[config.mk]
export PLATFORM = asap7
export DESIGN_NAME = spi_reg_ctrl
export DESIGN_NICKNAME = d
export VERILOG_FILES = /design/src/rtl/spi_pkg.sv /design/src/rtl/spi_addr_counter.sv /design/src/rtl/spi_reg_ctrl.sv
export SDC_FILE = /design/constraint.sdc
export NUM_CORES = 1
export LEC_CHECK = 0
export BUFFER_PORTS_ARGS = -buffer_cell BUFx2_ASAP7_75t_R
export CAP_MARGIN = 20
export CORE_UTILIZATION = 40
export CORNER = WC
export CTS_CLUSTER_SIZE = 24
export DETAILED_ROUTE_END_ITERATION = 16
export PLACE_DENSITY = 0.74
export SLEW_MARGIN = 40
export SYNTH_ARGS = -nofsm -noshare
export SYNTH_HDL_FRONTEND = slang
export SYNTH_HIERARCHICAL = 1
export SYNTH_MINIMUM_KEEP_SIZE = 0
export SYNTH_SLANG_ARGS = --single-unit
[constraint.sdc]
# times in ps, capacitances in fF
create_clock -name clock -period 1050 [get_ports clock]
set_input_delay 262.5 -clock clock [delete_from_list [all_inputs] [get_ports clock]]
set_output_delay 262.5 -clock clock [all_outputs]
set_load 3 [all_outputs]
[src/rtl/spi_pkg.sv]
// spi_pkg: shared definitions for the SPI register controller.
// Contents:
//   state_e     - controller FSM state encoding
//   CMD_RD_BIT  - command byte bit that selects read (1) or write (0)
//   ADDR_W      - register address width; the command byte's low bits carry the start address
package spi_pkg;

    typedef enum logic [2:0] {
        ST_IDLE  = 3'd0,
        ST_CMD   = 3'd1,
        ST_WRITE = 3'd2,
        ST_FETCH = 3'd3,
        ST_SEND  = 3'd4,
        ST_DONE  = 3'd5
    } state_e;

    localparam int CMD_RD_BIT = 7;
    localparam int ADDR_W     = 7;

endpackage

[src/rtl/spi_addr_counter.sv]
// spi_addr_counter: register address pointer with load, increment and wrap.
// Ports:
//   clock, reset          - system clock, synchronous active-high reset (pointer -> 0)
//   load, load_addr       - load the start address taken from a command byte (wins over inc)
//   inc                   - advance by one, wrapping from REG_COUNT-1 to 0
//   addr                  - current address
//   in_range              - high when addr < REG_COUNT
module spi_addr_counter
    import spi_pkg::*;
#(
    parameter int REG_COUNT = 16
) (
    input  logic              clock,
    input  logic              reset,
    input  logic              load,
    input  logic [ADDR_W-1:0] load_addr,
    input  logic              inc,
    output logic [ADDR_W-1:0] addr,
    output logic              in_range
);

    localparam logic [ADDR_W-1:0] LAST = ADDR_W'(REG_COUNT - 1);

    logic [ADDR_W-1:0] addr_q, addr_d;

    // An out-of-range start address simply counts upward; only the last valid
    // register wraps back to zero.
    always_comb begin
        addr_d = load ? load_addr
               : inc  ? ((addr_q == LAST) ? '0 : addr_q + ADDR_W'(1))
               : addr_q;
    end

    always_ff @(posedge clock) begin
        if (reset) addr_q <= '0;
        else       addr_q <= addr_d;
    end

    assign addr     = addr_q;
    assign in_range = 32'(addr_q) < REG_COUNT;

endmodule

[src/rtl/spi_reg_ctrl.sv]
// spi_reg_ctrl: SPI command decoder driving a byte-wide register file.
// Ports:
//   clock, reset                     - system clock, synchronous active-high reset
//   cs_active                        - chip select (already synchronised); low aborts to IDLE
//   rx_valid, rx_data, rx_ready      - received bytes: command byte, then write data or dummies
//   tx_valid, tx_data, tx_ready      - read data back to the SPI front end
//   reg_addr, reg_wr_en,
//   reg_wr_data, reg_rd_data         - register file port; reg_rd_data is combinational from reg_addr
//   busy                             - FSM not in IDLE
//   error                            - out-of-range access seen in the current transaction
// Build option:
//   SPI_REG_CTRL_BURST_EN defined   - unlimited bursts with address auto-increment and wrap
//   SPI_REG_CTRL_BURST_EN undefined - one data byte per transaction, then DONE until cs falls
module spi_reg_ctrl
    import spi_pkg::*;
#(
    parameter int REG_COUNT = 16
) (
    input  logic              clock,
    input  logic              reset,
    input  logic              cs_active,
    input  logic              rx_valid,
    input  logic [7:0]        rx_data,
    output logic              rx_ready,
    output logic              tx_valid,
    output logic [7:0]        tx_data,
    input  logic              tx_ready,
    output logic [ADDR_W-1:0] reg_addr,
    output logic              reg_wr_en,
    output logic [7:0]        reg_wr_data,
    input  logic [7:0]        reg_rd_data,
    output logic              busy,
    output logic              error
);

`ifdef SPI_REG_CTRL_BURST_EN
    localparam bit BURST = 1'b1;
`else
    localparam bit BURST = 1'b0;
`endif

    state_e      state_q, state_d;
    logic        tx_valid_q, tx_valid_d;
    logic [7:0]  tx_data_q, tx_data_d;
    logic        wr_pend_q, wr_pend_d;
    logic [7:0]  wr_data_q, wr_data_d;
    logic        error_q, error_d;
    logic        addr_load, addr_inc, addr_ok;
    logic        rx_hs, tx_hs;

    assign rx_ready = state_q inside {ST_CMD, ST_WRITE, ST_SEND, ST_DONE};
    assign rx_hs    = rx_valid & rx_ready;
    assign tx_hs    = tx_valid_q & tx_ready;

    spi_addr_counter #(.REG_COUNT(REG_COUNT)) u_addr (
        .clock     (clock),
        .reset     (reset),
        .load      (addr_load),
        .load_addr (rx_data[ADDR_W-1:0]),
        .inc       (addr_inc),
        .addr      (reg_addr),
        .in_range  (addr_ok)
    );

    // A write is accepted into wr_pend_q and issued as reg_wr_en the following
    // cycle; in burst mode the address advances on that same pulse edge, so a
    // byte accepted during the pulse lands on the next address.
    always_comb begin
        state_d    = state_q;
        tx_valid_d = tx_valid_q;
        tx_data_d  = tx_data_q;
        wr_pend_d  = 1'b0;
        wr_data_d  = wr_data_q;
        error_d    = error_q | (wr_pend_q & ~addr_ok);
        addr_load  = 1'b0;
        addr_inc   = BURST && wr_pend_q;
        if (!cs_active) begin
            // Chip select release beats any coincident byte handshake.
            state_d    = ST_IDLE;
            tx_valid_d = 1'b0;
        end else begin
            case (state_q)
                ST_IDLE: begin
                    state_d = ST_CMD;
                    error_d = 1'b0;
                end
                ST_CMD: if (rx_hs) begin
                    addr_load = 1'b1;
                    state_d   = rx_data[CMD_RD_BIT] ? ST_FETCH : ST_WRITE;
                end
                ST_WRITE: if (rx_hs) begin
                    wr_pend_d = 1'b1;
                    wr_data_d = rx_data;
                    state_d   = BURST ? ST_WRITE : ST_DONE;
                end
                ST_FETCH: begin
                    tx_data_d  = addr_ok ? reg_rd_data : 8'h00;
                    tx_valid_d = 1'b1;
                    error_d    = error_q | ~addr_ok;
                    state_d    = ST_SEND;
                end
                ST_SEND: if (tx_hs) begin
                    tx_valid_d = 1'b0;
                    addr_inc   = BURST;
                    state_d    = BURST ? ST_FETCH : ST_DONE;
                end
                default: ;
            endcase
        end
    end

    always_ff @(posedge clock) begin
        if (reset) begin
            state_q    <= ST_IDLE;
            tx_valid_q <= 1'b0;
            tx_data_q  <= 8'h00;
            wr_pend_q  <= 1'b0;
            wr_data_q  <= 8'h00;
            error_q    <= 1'b0;
        end else begin
            state_q    <= state_d;
            tx_valid_q <= tx_valid_d;
            tx_data_q  <= tx_data_d;
            wr_pend_q  <= wr_pend_d;
            wr_data_q  <= wr_data_d;
            error_q    <= error_d;
        end
    end

    // The pulse is masked by reset so an aborting reset cycle never writes.
    assign reg_wr_en   = wr_pend_q & addr_ok & ~reset;
    assign reg_wr_data = wr_data_q;
    assign tx_valid    = tx_valid_q;
    assign tx_data     = tx_data_q;
    assign busy        = state_q != ST_IDLE;
    assign error       = error_q;

endmodule

==> qor.csv, run 1 <==
metric,value,unit
numCtsBuffers,5,
grt.overflow.total,0,
cts_setup_buffers,0,
cp_slowest_stage_delay,63,ps
min_period_over_period,68.50,%
grt_pass1_wl,657,um
path_cells,"BUFx2, INVx2, AND3x1, BUFx2",
layout_commonest_cell,BUFx2,
finalNetCount,252,
routedWlPerCell,1.396,um
first_pass_iters,2,
rr_startpoint,state_q[2]$_SDFFE_PP0P_,
async_reset_ff_share,0,%
initial_core_util,40.78,%
rr_worst_depth,7,
synth_seq_cells,29,
min_from,tx_valid$_SDFFE_PP0P_,
syn_inst,189,
ys_types,30,
p_sw_share,25.48,%
max-cap-violations,0,
status,finished clean,
syn_area_per_cell,0.1242,um2
io_pins,49,
irDropWorstVdd,0.3918,mV
hold_path_depth,2,
hpwlAfterDp,306.4,um
endpoint_kind,primary output,
use_m4,3.356,%
p_switching,0.00001213,W
synth.area.top_cells,"DFFHQNx1 (36%), BUFx6f (7.5%), INVx1 (6.3%)",
fin_crit,719.3,ps
cts_tree,done,
start_kind,input port,
cts_max_path_buffers,2,
core-area,57.56,um2
die-area,93.32,um2
worst_path_max_delay_cell,INVx2,
grt_busiest_layer,M2,
detail-route-antenna-nets,0,
synth_area_leader_cell,DFFHQNx1,
final-hold-violation-count,0,
slew_viol_final,0,
cp.required,788,ps
synthFlopType,DFFHQNx1,
arrival,457,ps
p_per_area,1771,nW/um2
port_buffers,48,
clock_latency,73,ps
die_w,9.660,um
cp_common_cell,BUFx2,
root_buffer,BUFx2,
clock_power_share,30.1,%
drc,0,
vias,1568,
synth.top_cell.area_share,36.02,%
drt_iter0_drc,18,
place_congestion,0.5204,
ys_seq_area_share,36.02,%
finalPower,0.00004759,W
power_frac_comb,13.2,%
setup_violations,0,
fp.dieH,9.660,um
path_clk_slew,42,ps
cp_max_fo,22,
htreeDepth,2,
p_int,0.00003509,W
clock-sinks,29,
hold_path_class,register to register,
drive_gt1_share,43.53,%
m3_usage,10.20,%
worstSetupPathType,input port to primary output,
num_rows,28,
grt_max_degree,23,
track_usage,5.696,%
finalSetupTns,0,ps
reg2reg_slack,618,ps
timing.rr.end,reg_wr_data[1]$_SDFFE_PP0P_,
cp-startpoint,reset,
grtUsagem2,11.87,%
cts_resized,0,
p_seq_share,56.7,%
fin_skew,5.576,ps
diodes,0,
rsz0062_at_grt,false,
syn_area,23.47,um2
final_cell_mix,"BUFx2 (56), INVx1 (33), DFFHQNx1 (29)",
syn_to_final_growth,14.47,%
ys.warnings.count,33,
max_slew_margin,62.25,%
cts_hold_buf,0,
grt_pass1_vias,1550,
routed_wl,402,um
min_to,tx_valid$_SDFFE_PP0P_,
worst_slew_pin_slew,120.8,ps
fmax,1390,MHz
vias_per_cell,5.444,
leakage,375.4,nW
layout make-up:
type	count	area (um2)
Timing Repair Buffer	51	3.762
Sequential cell	29	8.456
Clock buffer	8	0.5832
Inverter	38	1.750
Tap cell	56	1.633
Tie cell	6	0.2624
Multi-Input combinational cell	100	10.42
Fill cell	302	30.69
per-stage QoR:
step	cells	worst slack (ps)	instance area, um2	util (%)	hold slack, ps
after floorplan	194	410.9	23.69	-	97.19
final	288	330.7	26.87	46.68	100.4
after global placement	277	277.7	26.01	45.19	100.4
after global routing	288	321.8	26.87	46.68	103.1
after CTS	288	330.4	26.87	46.68	100.4
after detailed placement	280	331.7	26.29	45.67	100.7
routing by layer:
layer,vias to the layer above,wire (um)
M3,84,170
M2,779,161
M7,-,0
M4,23,49
M6,0,0
M5,2,21
M1,680,-
flip-flops by register name, summed over array words and instances (netlist names):
| register | cells |
|---|---|
| tx_data | 8 |
| wr_pend_q | 1 |
| state_q | 3 |
| tx_valid | 1 |
| u_addr/addr | 7 |
| error | 1 |
| reg_wr_data | 8 |
cells in the mapped netlist (2+ instances only):
| cell type | count |
|---|---|
| DFFHQNx1 | 29 |
| INVx2 | 3 |
| BUFx3 | 2 |
| BUFx12f | 2 |
| AND4x1 | 3 |
| OAI21x1 | 2 |
| NAND2x1 | 10 |
| AND2x2 | 3 |
| BUFx6f | 12 |
| AND4x2 | 2 |
| INVx1 | 34 |
| OA211x2 | 12 |
| AO21x1 | 8 |
| AOI21x1 | 2 |
| NOR2x1 | 11 |
| OA21x2 | 13 |
| OR3x1 | 5 |
| XNOR2x2 | 3 |
| BUFx2 | 5 |
| AND3x1 | 16 |
| OR4x1 | 3 |
how the worst max path moves through the flow:
stage,endpoint,cells past startpoint
floorplan,reg_wr_en,3
finish,reg_wr_en,4
detailed placement,reg_wr_en,4
global placement,reg_wr_en,4
CTS,reg_wr_en,4
global route,reg_wr_en,4
critical path, delay by kind of cell:
kind	cells	cell delay [ps]
buf+inv	3	141
simple gates	1	51
kinds of logic after synthesis:
logic type / synth area share (%)
buffers and inverters: 19.38
AND/OR/NAND/NOR: 23.42
AO/OA/AOI/OAI: 18.20
flip-flops: 36.02
XOR/XNOR: 2.795
other: 0.1863
power by group through the flow:
stage          Clock (W)  Combinational (W)  Sequential [W]
6_report       0.0000143         0.00000628       0.0000270
5_1_grt        0.0000154         0.00000662       0.0000270
4_1_cts        0.0000146         0.00000631       0.0000270
3_5_place_dp           0         0.00000628       0.0000281
3_3_place_gp           0         0.00000624       0.0000281
2_1_floorplan          0         0.00000465       0.0000279
(Power assumes the default switching activity.)
==> run 2: changes to the inputs <==
==> constraint.sdc (replaced) <==
# times in ps, capacitances in fF
create_clock -name clock -period 745 [get_ports clock]
set_input_delay 186.25 -clock clock [delete_from_list [all_inputs] [get_ports clock]]
set_output_delay 186.25 -clock clock [all_outputs]
set_load 3 [all_outputs]
==> run 2 against run 1 <==
- sequential share of layout area fell by 0.22 points
- wire length rose by 0.50%
- core utilization rose by 0.33 points
- critical path type is now register to primary output
==> qor.csv, run 2 (synthesized netlist as in run 1, its figures left out) <==
metric,value,unit,change
clock_latency,74,ps,was 73 ps
fin_skew,7.070,ps,was 5.576 ps
clock_power_share,35.8,%,was 30.1%
arrival,381,ps,was 457 ps
cts_tree,done,,unchanged
start_kind,register,,was input port
wl_m2,160,um,was 161 um
setup_violations,0,,unchanged
fin_crit,566.8,ps,
drive_gt1_share,43.10,%,was 43.53%
detail-route-antenna-nets,0,,unchanged
cp_slowest_stage_delay,119,ps,was 63 ps
vias,1618,,was 1568
drc,0,,unchanged
grt_pass1_vias,1551,,was 1550
htreeDepth,2,,unchanged
syn_to_final_growth,15.28,%,was 14.47%
rsz0062_at_grt,false,,unchanged
status,finished clean,,unchanged
first_pass_iters,3,,was 2
place_congestion,0.5182,,was 0.5204
die_w,9.660,um,unchanged
path_cells,"AND3x1, AND3x1, BUFx2",,"was BUFx2, INVx2, AND3x1, BUFx2"
cts_resized,0,,unchanged
worstSetupPathType,register to primary output,,was input port to primary output
core-area,57.56,um2,unchanged
worst_path_max_delay_cell,DFFHQNx1,,was INVx2
slew_viol_final,0,,unchanged
max-cap-violations,0,,unchanged
io_pins,49,,unchanged
diodes,0,,unchanged
layout_commonest_cell,BUFx2,,unchanged
die-area,93.32,um2,unchanged
worst_slew_pin_slew,122.8,ps,was 120.8 ps
p_switching,0.00001784,W,was 0.00001213 W
p_sw_share,24.48,%,was 25.48%
regArea,8.456,um2,unchanged
root_buffer,BUFx2,,unchanged
vias_per_cell,5.618,,was 5.444
wl_m3,162,um,was 170 um
numCtsBuffers,5,,unchanged
cts_max_path_buffers,2,,unchanged
initial_core_util,40.78,%,unchanged
cp.required,559,ps,was 788 ps
routedWlPerCell,1.403,um,was 1.396 um
multiInputGateArea,10.42,um2,unchanged
cts_setup_buffers,0,,unchanged
final-hold-violation-count,0,,unchanged
cp_common_cell,AND3x1,,was BUFx2
num_rows,28,,unchanged
hpwlAfterDp,310,um,was 306.4 um
min_period_over_period,76.09,%,
port_buffers,48,,unchanged
cp_max_fo,11,,was 22
finalPower,0.00007284,W,was 0.00004759 W
track_usage,5.778,%,was 5.696%
grt_pass1_wl,664,um,was 657 um
irDropWorstVdd,0.6855,mV,was 0.3918 mV
final_cell_mix,"BUFx2 (54), INVx1 (34), DFFHQNx1 (29)",,"was BUFx2 (56), INVx1 (33), DFFHQNx1 (29)"
clock-sinks,29,,unchanged
path_clk_slew,46,ps,was 42 ps
routed_wl,404,um,was 402 um
drt_iter0_drc,39,,was 18
max_slew_margin,61.62,%,was 62.25%
fill_cells,327,,was 302
fp.dieH,9.660,um,unchanged
p_per_area,2692,nW/um2,was 1771 nW/um2
wl_m4,58,um,was 49 um
grt.overflow.total,0,,unchanged
finalSetupTns,0,ps,unchanged
p_int,0.00005463,W,was 0.00003509 W
grt_max_degree,22,,was 23
finalNetCount,252,,unchanged
endpoint_kind,primary output,,unchanged
hold_path_class,register to register,,unchanged
power_frac_comb,12.0,%,was 13.2%
p_seq_share,52.1,%,was 56.7%
fmax,1764,MHz,
leakage,378.9,nW,was 375.4 nW
cts_hold_buf,0,,unchanged
-- run 2: cell count changes in the layout (fill, tap and decap cells not counted) --
cell,change
BUFx2,-2
BUFx3,-1
BUFx4f,+2
BUFx10,+1
INVx1,+1
INVx2,-1
-- run 2: layout make-up --
type | instances | share of cell area (%)
timing repair buffer | 51 | 13.85
multi-input combinational | 100 | 38.52
clock buffer | 8 | 2.963
sequential | 29 | 31.25
tie | 6 | 0.9698
inverter | 38 | 6.412
tap | 56 | 6.034
-- run 2: metal layers --
| layer | share of wire, % | up-vias | track usage (%) |
|---|---|---|---|
| M5 | 5.4 | 0 | 2.460 |
| M3 | 40 | 97 | 9.672 |
| M2 | 40 | 818 | 12.75 |
| M7 | 0 | - | 0 |
| M4 | 14 | 23 | 3.764 |
| M1 | - | 680 | - |
| M6 | 0 | 0 | 0 |
-- run 2: worst paths after layout --
check,slack (ps),end,depth (start not counted),from
worst max register to register,320,u_addr/addr[4]$_SDFFE_PP0P_,6,state_q[0]$_SDFFE_PP0P_
worst min-delay path,101,tx_valid$_SDFFE_PP0P_,2,tx_valid$_SDFFE_PP0P_
worst max-delay path,178,reg_wr_en,3,u_addr/addr[4]$_SDFFE_PP0P_
worst min register to register,101,tx_valid$_SDFFE_PP0P_,2,tx_valid$_SDFFE_PP0P_
-- run 2: per-stage QoR --
step / cells / utilization, % / hold WS (ps) / area, um2 / setup slack, ps
2_1_floorplan: 194 / - / 97.19 / 23.69 / 258.4
4_1_cts: 288 / 47.01 / 101.9 / 27.06 / 169.4
5_1_grt: 288 / 47.01 / 106.0 / 27.06 / 155.6
3_3_place_gp: 278 / 45.31 / 100.2 / 26.08 / 232.3
6_report: 288 / 47.01 / 100.6 / 27.06 / 178.2
3_5_place_dp: 280 / 45.62 / 102.2 / 26.26 / 231.4
-- run 2: worst max-delay path, delay by kind of cell (launching register included) --
kind / cells / cell delay, ps
simple gates: 2 / 148
flops: 1 / 119
buf+inv: 1 / 37
-- run 2: power by group through the flow --
| stage | combinational, W | clock, W | sequential, W |
|---|---|---|---|
| floorplan | 0.00000643 | 0 | 0.0000393 |
| global placement | 0.00000875 | 0 | 0.0000395 |
| finish | 0.00000877 | 0.0000261 | 0.0000380 |
| detailed placement | 0.00000881 | 0 | 0.0000395 |
| CTS | 0.00000883 | 0.0000266 | 0.0000380 |
| global route | 0.00000928 | 0.0000277 | 0.0000380 |
==> run 3: changes to the inputs <==
--- a/config.mk
+++ b/config.mk
@@ -11,7 +11,7 @@
 export CORNER = WC
 export CTS_CLUSTER_SIZE = 24
 export DETAILED_ROUTE_END_ITERATION = 16
-export PLACE_DENSITY = 0.74
+export PLACE_DENSITY = 0.77
 export SLEW_MARGIN = 40
 export SYNTH_ARGS = -nofsm -noshare
 export SYNTH_HDL_FRONTEND = slang
==> constraint.sdc (replaced) <==
# times in ps, capacitances in fF
create_clock -name clock -period 520 [get_ports clock]
set_input_delay 130 -clock clock [delete_from_list [all_inputs] [get_ports clock]]
set_output_delay 130 -clock clock [all_outputs]
set_load 3 [all_outputs]
==> run 3 against run 2 <==
- worst hold slack worse by 17 ps
- setup slack worse by 120 ps
- via count down 1.4%
- sequential cell count unchanged
- wire length is 0.74% higher
- power is 31% higher
- critical path type unchanged
- critical endpoint is now rx_ready
==> qor.csv, run 3 (synthesized netlist as in run 1, its figures left out) <==
metric,value,unit,change
min_to,u_addr/addr[4]$_SDFFE_PP0P_,,was tx_valid$_SDFFE_PP0P_
initial_core_util,40.78,%,unchanged
detail-route-antenna-nets,0,,unchanged
arrival,331,ps,was 381 ps
m3_usage,10.23,%,was 9.672%
vias,1595,,was 1618
numCtsBuffers,5,,unchanged
final_cell_mix,"BUFx2 (56), INVx1 (34), DFFHQNx1 (29)",,"was BUFx2 (54), INVx1 (34), DFFHQNx1 (29)"
slew_viol_final,0,,unchanged
fp.dieH,9.660,um,unchanged
finalPower,0.00009575,W,was 0.00007284 W
die-area,93.32,um2,unchanged
worst_path_max_delay_cell,DFFHQNx1,,unchanged
finalSetupTns,0,ps,unchanged
track_usage,5.649,%,was 5.778%
io_pins,49,,unchanged
fill_cells,311,,was 327
fin_skew,6.555,ps,was 7.070 ps
cts_resized,0,,unchanged
path_clk_slew,43,ps,was 46 ps
fmax,2170,MHz,
cts_max_path_buffers,2,,unchanged
min_period_over_period,88.62,%,
endpoint_kind,primary output,,unchanged
grtUsagem2,11.68,%,was 12.75%
routed_wl,407,um,was 404 um
clock-sinks,29,,unchanged
syn_to_final_growth,14.53,%,was 15.28%
cts_tree,done,,unchanged
grt.overflow.total,0,,unchanged
grt_busiest_layer,M2,,unchanged
fin_area,26.89,um2,was 27.06 um2
pre_cts_ws,69.58,ps,was 231.4 ps
use_m4,3.492,%,was 3.764%
setup_violations,0,,unchanged
grt_pass1_wl,650,um,was 664 um
port_buffers,48,,unchanged
start_kind,register,,unchanged
finalNetCount,253,,was 252
max-cap-violations,0,,unchanged
finalNonFillerCells,288,,unchanged
hold_path_class,input port to register,,was register to register
place_congestion,0.5102,,was 0.5182
rr_worst_depth,6,,unchanged
diodes,0,,unchanged
layout_commonest_cell,BUFx2,,unchanged
critPathBufInv,1,,unchanged
grt_pass1_vias,1540,,was 1551
path_cells,"NAND2x2, XNOR2x2, BUFx2",,"was AND3x1, AND3x1, BUFx2"
first_pass_iters,2,,was 3
placed_area,26.33,um2,was 26.26 um2
fin_ws,59.16,ps,was 178.2 ps
rsz0062_at_grt,false,,unchanged
cp_slowest_stage_delay,124,ps,was 119 ps
drive_gt1_share,43.10,%,unchanged
path_delay_family,flip-flops,,was simple AND/OR/NAND/NOR gates
hold_path_depth,2,,unchanged
rr_startpoint,state_q[0]$_SDFFE_PP0P_,,unchanged
placed_cells,281,,was 280
final-hold-violation-count,0,,unchanged
fin_crit,460.8,ps,
reg2reg_slack,92,ps,was 320 ps
vias_per_cell,5.538,,was 5.618
hpwlAfterDp,315.3,um,was 310 um
num_rows,28,,unchanged
min_from,reset,,was tx_valid$_SDFFE_PP0P_
timing.rr.end,u_addr/addr[4]$_SDFFE_PP0P_,,unchanged
drc,0,,unchanged
irDropWorstVdd,1.113,mV,was 0.6855 mV
clock_latency,73,ps,was 74 ps
leakage,375.0,nW,was 378.9 nW
core-area,57.56,um2,unchanged
drt_iter0_drc,25,,was 39
root_buffer,BUFx2,,unchanged
worstSetupPathType,register to primary output,,unchanged
die_w,9.660,um,unchanged
max_slew_margin,62.48,%,was 61.62%
worst_slew_pin_slew,120.1,ps,was 122.8 ps
cp.required,390,ps,was 559 ps
p_per_area,3561,nW/um2,was 2692 nW/um2
cts_setup_buffers,0,,unchanged
grt_max_degree,22,,unchanged
routedWlPerCell,1.413,um,was 1.403 um
cp_max_fo,8,,was 11
htreeDepth,2,,unchanged
status,finished clean,,unchanged
cts_hold_buf,0,,unchanged
run 3: how the worst max path moves through the flow:
| stage | from | endpoint | slack [ps] | cells past startpoint |
|---|---|---|---|---|
| after global routing | state_q[2]$_SDFFE_PP0P_ | rx_ready | 47 | 3 |
| after detailed placement | cs_active | reg_wr_data[2]$_SDFFE_PP0P_ | 70 | 7 |
| final | state_q[2]$_SDFFE_PP0P_ | rx_ready | 59 | 3 |
| after CTS | state_q[2]$_SDFFE_PP0P_ | rx_ready | 57 | 3 |
| after global placement | cs_active | reg_wr_data[1]$_SDFFE_PP0P_ | 94 | 5 |
| after floorplan | u_addr/addr[4]$_SDFFE_PP0P_ | reg_wr_en | 137 | 3 |
run 3: stage by stage:
step	util, %	hold WS (ps)
after floorplan	-	97.19
after global placement	45.44	100.4
after detailed placement	45.74	102.5
after CTS	46.71	82.38
after global routing	46.71	82.53
final	46.71	83.72
run 3: final cells by class:
class                           instances  area (um2)  share of cell area (%)
Multi-Input combinational cell        100       10.42                   38.77
Sequential cell                        29       8.456                   31.45
Timing Repair Buffer                   52       3.820                   14.21
Inverter                               38       1.735                   6.453
Tap cell                               56       1.633                   6.074
Clock buffer                            7      0.5540                   2.061
Tie cell                                6      0.2624                  0.9761
run 3: power breakdown:
| part | switching (W) | internal [W] |
|---|---|---|
| Combinational | 0.00000624 | 0.00000611 |
| Clock | 0.0000169 | 0.0000118 |
| Sequential | 0.00000140 | 0.0000529 |
| Total | 0.0000245 | 0.0000709 |
run 3: metal layers:
| metal | share of wire (%) | wire length [um] |
|---|---|---|
| M5 | 5.2 | 21 |
| M3 | 44 | 180 |
| M4 | 12 | 48 |
| M6 | 0 | 0 |
| M2 | 39 | 157 |
| M7 | 0 | 0 |
